**src/rtl/seg7_pkg.sv**
```systemverilog
// seg7_pkg: segment encodings, BCD-to-segment lookup and counter width helper
package seg7_pkg;
  localparam logic [7:0] SEG_BLANK = 8'h00;
  localparam logic [7:0] SEG_DASH = 8'h01;
  localparam logic [15:0][7:0] SEG_TABLE = {{6{SEG_DASH}}, 8'h7B, 8'h7F, 8'h70, 8'h5F, 8'h5B,
                                            8'h33, 8'h79, 8'h6D, 8'h30, 8'h7E};
  function automatic logic [7:0] bcd_to_seg(input logic [3:0] d);
    return SEG_TABLE[d];
  endfunction
  function automatic int prescale_w(input int tc);
    return tc < 2 ? 1 : $clog2(tc + 1);
  endfunction
endpackage

```
**src/rtl/seg7_scan_driver_if.sv**
```systemverilog
// seg7_scan_driver_if: value capture, display control and scanned display outputs
interface seg7_scan_driver_if #(parameter int VALUE_W = 7, parameter int NUM_DIGITS = 2);
  logic [VALUE_W-1:0] value_in;
  logic value_valid;
  logic blink_en;
  logic blank_lead;
  logic [7:0] seg;
  logic [NUM_DIGITS-1:0] scan_select;
  logic busy;
  modport master (output value_in, value_valid, blink_en, blank_lead, input seg, scan_select, busy);
  modport slave (input value_in, value_valid, blink_en, blank_lead, output seg, scan_select, busy);
endinterface

```
**src/rtl/bin2bcd_seq.sv**
```systemverilog
// bin2bcd_seq: sequential double-dabble, VALUE_W shift cycles, one-cycle done pulse with result
module bin2bcd_seq #(
  parameter int VALUE_W = 7,
  parameter int NUM_DIGITS = 2
) (
  input  logic clk,
  input  logic reset,
  input  logic start_i,
  input  logic [VALUE_W-1:0] value_i,
  output logic run_o,
  output logic done_o,
  output logic [4*NUM_DIGITS-1:0] bcd_o,
  output logic ovf_o
);
  localparam int BW = 4 * NUM_DIGITS;
  localparam int CW = $clog2(VALUE_W + 1);
  localparam int MAX_VAL = 10 ** NUM_DIGITS - 1;
  logic [VALUE_W-1:0] bin_q, bin_d;
  logic [BW-1:0] bcd_q, bcd_d, adj;
  logic [CW-1:0] cnt_q, cnt_d;
  logic run_q, run_d, done_q, done_d, ovf_q, ovf_d;
  always_comb begin
    adj = bcd_q;
    for (int i = 0; i < NUM_DIGITS; i++)
      adj[4*i +: 4] = bcd_q[4*i +: 4] > 4'd4 ? bcd_q[4*i +: 4] + 4'd3 : bcd_q[4*i +: 4];
    bin_d = start_i ? value_i : run_q ? bin_q << 1 : bin_q;
    bcd_d = start_i ? '0 : run_q ? {adj[BW-2:0], bin_q[VALUE_W-1]} : bcd_q;
    cnt_d = start_i ? CW'(VALUE_W) : run_q ? cnt_q - CW'(1) : cnt_q;
    run_d = start_i | (run_q & (cnt_q != CW'(1)));
    done_d = run_q & (cnt_q == CW'(1));
    ovf_d = start_i ? (32'(value_i) > 32'(MAX_VAL)) : ovf_q;
  end
  always_ff @(posedge clk) begin
    if (!reset) begin
      bin_q <= '0;
      bcd_q <= '0;
      cnt_q <= '0;
      run_q <= 1'b0;
      done_q <= 1'b0;
      ovf_q <= 1'b0;
    end else begin
      bin_q <= bin_d;
      bcd_q <= bcd_d;
      cnt_q <= cnt_d;
      run_q <= run_d;
      done_q <= done_d;
      ovf_q <= ovf_d;
    end
  end
  assign run_o = run_q;
  assign done_o = done_q;
  assign bcd_o = bcd_q;
  assign ovf_o = ovf_q;
endmodule

```
**src/rtl/seg7_scan_driver.sv**
```systemverilog
// seg7_scan_driver: capture/pending control, BCD display regs, scan ring, blink and segment output
module seg7_scan_driver import seg7_pkg::*; #(
  parameter int CLK_HZ = 100_000_000,
  parameter int SCAN_HZ = 400,
  parameter int BLINK_HZ = 2,
  parameter int NUM_DIGITS = 2,
  parameter int VALUE_W = 7
) (
  input logic clk,
  input logic reset,
  seg7_scan_driver_if.slave bus
);
  localparam int SCAN_TC = CLK_HZ / SCAN_HZ - 1;
  localparam int BLINK_TC = CLK_HZ / (2 * BLINK_HZ) - 1;
  localparam int SW = prescale_w(SCAN_TC);
  localparam int KW = prescale_w(BLINK_TC);
  localparam int BW = 4 * NUM_DIGITS;
  logic start, conv_run, conv_done, conv_ovf, tick, blink_wrap, lz;
  logic [VALUE_W-1:0] start_val, pend_val_q, pend_val_d;
  logic pend_v_q, pend_v_d, busy_q, disp_ovf_q, disp_ovf_d, phase_q, phase_d;
  logic [BW-1:0] conv_bcd, disp_bcd_q, disp_bcd_d;
  logic [SW-1:0] presc_q, presc_d;
  logic [KW-1:0] blink_cnt_q, blink_cnt_d;
  logic [NUM_DIGITS-1:0] sel_q, sel_d;
  logic [NUM_DIGITS-1:0][7:0] enc;
  logic [7:0] seg_q, seg_d, seg_sel;
  logic [3:0] dig;
  bin2bcd_seq #(.VALUE_W(VALUE_W), .NUM_DIGITS(NUM_DIGITS)) u_conv (
    .clk(clk), .reset(reset), .start_i(start), .value_i(start_val),
    .run_o(conv_run), .done_o(conv_done), .bcd_o(conv_bcd), .ovf_o(conv_ovf)
  );
  // a strobe landing on the completion cycle is a fresh capture and drops any pending value
  always_comb begin
    start = ~conv_run & (bus.value_valid | (pend_v_q & ~conv_done));
    start_val = bus.value_valid ? bus.value_in : pend_val_q;
    pend_v_d = (bus.value_valid & conv_run) | (pend_v_q & ~start);
    pend_val_d = (bus.value_valid & conv_run) ? bus.value_in : pend_val_q;
    disp_bcd_d = conv_done ? conv_bcd : disp_bcd_q;
    disp_ovf_d = conv_done ? conv_ovf : disp_ovf_q;
    tick = presc_q == SW'(SCAN_TC);
    presc_d = tick ? '0 : presc_q + SW'(1);
    sel_d = tick ? (sel_q << 1) | (sel_q >> (NUM_DIGITS - 1)) : sel_q;
    blink_wrap = blink_cnt_q == KW'(BLINK_TC);
    blink_cnt_d = (~bus.blink_en | blink_wrap) ? '0 : blink_cnt_q + KW'(1);
    phase_d = ~bus.blink_en ? 1'b1 : blink_wrap ? ~phase_q : phase_q;
  end
  // seg is built from next-state values so it always matches the digit selected alongside it
  always_comb begin
    enc = '0;
    lz = 1'b1;
    dig = '0;
    for (int i = NUM_DIGITS - 1; i >= 0; i--) begin
      dig = disp_bcd_d[4*i +: 4];
      lz = lz & (dig == 4'd0) & (i != 0);
      enc[i] = disp_ovf_d ? SEG_DASH : (bus.blank_lead & lz) ? SEG_BLANK : bcd_to_seg(dig);
    end
    seg_sel = SEG_BLANK;
    for (int i = 0; i < NUM_DIGITS; i++) seg_sel = sel_d[i] ? enc[i] : seg_sel;
    seg_d = phase_d ? seg_sel : SEG_BLANK;
  end
  always_ff @(posedge clk) begin
    if (!reset) begin
      pend_v_q <= 1'b0;
      pend_val_q <= '0;
      busy_q <= 1'b0;
      disp_bcd_q <= '0;
      disp_ovf_q <= 1'b0;
      presc_q <= '0;
      blink_cnt_q <= '0;
      phase_q <= 1'b1;
      sel_q <= NUM_DIGITS'(1);
      seg_q <= SEG_BLANK;
    end else begin
      pend_v_q <= pend_v_d;
      pend_val_q <= pend_val_d;
      busy_q <= conv_run;
      disp_bcd_q <= disp_bcd_d;
      disp_ovf_q <= disp_ovf_d;
      presc_q <= presc_d;
      blink_cnt_q <= blink_cnt_d;
      phase_q <= phase_d;
      sel_q <= sel_d;
      seg_q <= seg_d;
    end
  end
  assign bus.seg = seg_q;
  assign bus.scan_select = sel_q;
  assign bus.busy = busy_q;
endmodule

```
**src/flat_wrapper.sv**
```systemverilog
// flat-port wrapper written by rule: the top's interface ports become plain ports
module seg7_scan_driver_flat import seg7_pkg::*;
#(
  parameter int CLK_HZ = 100_000_000,
  parameter int SCAN_HZ = 400,
  parameter int BLINK_HZ = 2,
  parameter int NUM_DIGITS = 2,
  parameter int VALUE_W = 7
)
  (clk, reset, bus_value_in, bus_value_valid, bus_blink_en, bus_blank_lead, bus_seg, bus_scan_select, bus_busy);
  seg7_scan_driver_if #(.VALUE_W(VALUE_W), .NUM_DIGITS(NUM_DIGITS)) bus_i ();
  input logic clk;
  input logic reset;
  input wire logic [$bits(bus_i.value_in)-1:0] bus_value_in;
  input wire logic [$bits(bus_i.value_valid)-1:0] bus_value_valid;
  input wire logic [$bits(bus_i.blink_en)-1:0] bus_blink_en;
  input wire logic [$bits(bus_i.blank_lead)-1:0] bus_blank_lead;
  output wire logic [$bits(bus_i.seg)-1:0] bus_seg;
  output wire logic [$bits(bus_i.scan_select)-1:0] bus_scan_select;
  output wire logic [$bits(bus_i.busy)-1:0] bus_busy;
  assign bus_i.value_in = bus_value_in;
  assign bus_i.value_valid = bus_value_valid;
  assign bus_i.blink_en = bus_blink_en;
  assign bus_i.blank_lead = bus_blank_lead;
  assign bus_seg = bus_i.seg;
  assign bus_scan_select = bus_i.scan_select;
  assign bus_busy = bus_i.busy;
  seg7_scan_driver #(.CLK_HZ(CLK_HZ), .SCAN_HZ(SCAN_HZ), .BLINK_HZ(BLINK_HZ), .NUM_DIGITS(NUM_DIGITS), .VALUE_W(VALUE_W)) u_core (.clk(clk), .reset(reset), .bus(bus_i));
endmodule
```
**config.mk**
```make
export PLATFORM = asap7
export DESIGN_NAME = seg7_scan_driver_flat
export DESIGN_NICKNAME = d
export VERILOG_FILES = /design/src/rtl/seg7_pkg.sv /design/src/rtl/seg7_scan_driver_if.sv /design/src/rtl/bin2bcd_seq.sv /design/src/rtl/seg7_scan_driver.sv /design/src/flat_wrapper.sv
export SDC_FILE = /design/constraint.sdc
export NUM_CORES = 1
export LEC_CHECK = 0
export ABC_AREA = 1
export BUFFER_PORTS_ARGS = -buffer_cell BUFx4_ASAP7_75t_R
export CAP_MARGIN = 5
export CORE_MARGIN = 0.5
export CORE_UTILIZATION = 30
export CORNER = TC
export DETAILED_ROUTE_END_ITERATION = 6
export PLACE_DENSITY_LB_ADDON = 0.05
export SYNTH_ARGS = -nofsm -noshare
export SYNTH_HDL_FRONTEND = slang
export SYNTH_SLANG_ARGS = --single-unit
```
**constraint.sdc**
```tcl
# times in ps, capacitances in fF
create_clock -name clk -period 310 [get_ports clk]
set_input_delay 62 -clock clk [delete_from_list [all_inputs] [get_ports clk]]
set_output_delay 62 -clock clk [all_outputs]
set_load 5 [all_outputs]
```
==> flow_summary.json <==
{
  "outcome": "complete, no violations",
  "post-synth-top-count-cell": "DFFHQNx1",
  "synthFlopType": "DFFHQNx1",
  "max_freq_mhz": 3406,
  "min_period_ps": 293.6,
  "coreArea_um2": 245.2,
  "clk_pin_slew_ps": 29,
  "synth_cells": 594,
  "synth.cell_area_um2": 74.27,
  "first_global_vias": 4494,
  "syn_avg_cell_area_um2": 0.1250,
  "grt_max_degree": 21,
  "r2r_cells": 8,
  "vias": 4507,
  "clock-sinks": 92,
  "ys_ff_latch": 92,
  "hold_class": "in -> reg",
  "worst_ir_drop_vdd_v": 0.002992,
  "numCtsBuffers": 9,
  "yosysWarnings": 1,
  "cap_viol_max_count": 0,
  "synthArstFlopShare_pct": 0,
  "drive_above_1_share_pct": 26.46,
  "cp-start-kind": "flip-flop",
  "track_usage_pct": 5.789,
  "ys_types": 35,
  "wl_m4_um": 36,
  "die_h_um": 16.73,
  "antenna_cells": 0,
  "syn2layout_area_growth_pct": 11.19,
  "synth_common_cells": "92 x DFFHQNx1, 73 x INVx1, 73 x NOR2x1",
  "die_area_um2": 280.0,
  "clk_latency_ps": 69,
  "cp.arrival_ps": 355,
  "setup_tns_ps": 0,
  "yosys-top-cells-area": "DFFHQNx1 36%, NOR2x1 8.6%, NAND2x1 8.4%, INVx1 4.3%, NAND3x1 4.1%",
  "postPlaceCellArea_um2": 79.68,
  "yosys.area.top_type_share_pct": 36.12,
  "required_ps": 371,
  "postCtsSetupBuffers": 0,
  "critPathCaptureType": "flip-flop",
  "p_leak_nw": 73.66,
  "gp_congestion": 0.5182,
  "hold_depth": 2,
  "grt_setup_unrepaired": "no",
  "worst_pin_slew_ps": 122.9,
  "skew_ps": 5.098,
  "relSlewSlack_pct": 61.58,
  "path_max_fanout": 6,
  "ios": 23,
  "finalMaxSlewViolations": 0,
  "synthesis.nets": 606,
  "antenna_left": 0,
  "routed_wl_mm": 1.252,
  "die_w_um": 16.73,
  "clockRootBuffer": "BUFx4",
  "crit_type": "reg -> reg",
  "setup_viol": 0,
  "wl_m3_um": 632,
  "grt-ovfl-total": 0,
  "grt_pass1_wl_mm": 2.097,
  "wl_per_cell_um": 1.667,
  "nNetsFinal": 642,
  "drc": 0,
  "post_cts_resized": 0,
  "hold_slack_ps": 19.27,
  "dr.pass1.iters": 4,
  "hold_viol_final": 0,
  "detail_route.vias_per_cell": 6.001,
  "dpl.hpwl_um": 950.2,
  "start_util_pct": 30.29,
  "period_share_pct": 94.71,
  "rows": 58,
  "cts_buffer_depth": 2,
  "seq_area_frac_synth_pct": 36.12,
  "cts_hold_buffers": 0,
  "cts_tree": "built",
  "final_area_um2": 82.58,
  "yosysTopAreaCell": "DFFHQNx1",
  "numPortBuffers": 21,
  "wirelength_m2_um": 561,
  "h-tree-depth": 3,
  "power.density_mw_per_mm2": 9362,
  "drtIter0Drc": 117
}
path summary, 6_finish.rpt:
path,start,slack [ps],to
setup / recovery,u_core.presc_q[0],16,u_core.bus.seg[6]
hold / removal,bus_blink_en,19,u_core.blink_cnt_q[5]
setup reg to reg,u_core.presc_q[0],16,u_core.bus.seg[6]
hold reg to reg,u_core.u_conv.cnt_q[2],64,u_core.u_conv.done_o
through the flow:
step	power (mW)	utilization (%)	worst slack [ps]	std cells
after floorplan	0.4855	-	26.21	594
after global placement	0.5047	32.49	16.25	733
after detailed placement	0.5048	32.49	16.92	733
after CTS	0.7826	33.60	8.654	749
after global routing	0.7978	33.67	2.479	751
final	0.7731	33.67	16.39	751
layout by cell type (no fill, tap or decap), types with 4 or more instances in the layout:
cell type / n
AND2x2: 24
AND3x1: 32
AND4x1: 9
AO21x1: 24
AO22x1: 5
AOI21x1: 20
BUFx3: 21
BUFx4: 30
DFFHQNx1: 92
INVx1: 73
INVx2: 4
NAND2x1: 71
NAND2x2: 5
NAND3x1: 19
NOR2x1: 73
NOR2x2: 12
OA211x2: 10
OA21x2: 26
OAI21x1: 22
OR2x2: 6
OR3x1: 16
OR4x1: 4
XNOR2x2: 4
XOR2x2: 13
power by group:
part           internal, mW  total [mW]  switching [mW]
Clock                 0.150       0.284           0.134
Sequential            0.366       0.375         0.00919
Combinational        0.0498       0.114          0.0637
Total                 0.566       0.773           0.207
worst max-delay path: stages, from the launching register on:
cell and delay [ps]:
DFFHQNx1 67, NOR2x1 26, NAND2x2 29, NOR2x2 22, NAND3x1 38, OAI21x1 30, BUFx3 36, NAND3x1 23
AOI21x1 13
cell type report:
cell class | instances | area (µm²)
Multi-Input combinational cell | 403 | 41.82
Tie cell | 1 | 0.04374
Timing Repair Buffer | 43 | 4.126
Fill cell | 1185 | 162.7
Clock inverter | 3 | 0.5249
Tap cell | 116 | 3.383
Sequential cell | 92 | 26.83
Clock buffer | 13 | 2.202
Inverter | 80 | 3.660
registers in the layout, summed over array words and instances (netlist names):
signal                  cells
u_core.blink_cnt_q         25
u_core.bus.busy             1
u_core.bus.scan_select      2
u_core.bus.seg              7
u_core.disp_bcd_q           8
u_core.disp_ovf_q           1
u_core.pend_v_q             1
u_core.pend_val_q           7
u_core.phase_q              1
u_core.presc_q             18
u_core.u_conv.bcd_o         8
u_core.u_conv.bin_q         7
u_core.u_conv.cnt_q         3
u_core.u_conv.done_o        1
u_core.u_conv.ovf_o         1
u_core.u_conv.run_o         1
per-layer routing:
layer	part of all wire, %	track usage (%)
M3	50	11.80
M7	0	0
M2	45	13.44
M4	2.9	1.796
M6	0	0
M5	1.8	1.123
cells by family (layout without fill, tap and decap cells):
logic type,after synthesis,count (layout),synth area share [%]
other,1,1,0.05889
XOR/XNOR,18,18,3.907
flip-flops,92,92,36.12
AO/OA/AOI/OAI,110,110,16.00
AND/OR/NAND/NOR,275,275,36.40
buffers and inverters,98,139,7.519
(Power assumes the default switching activity.)
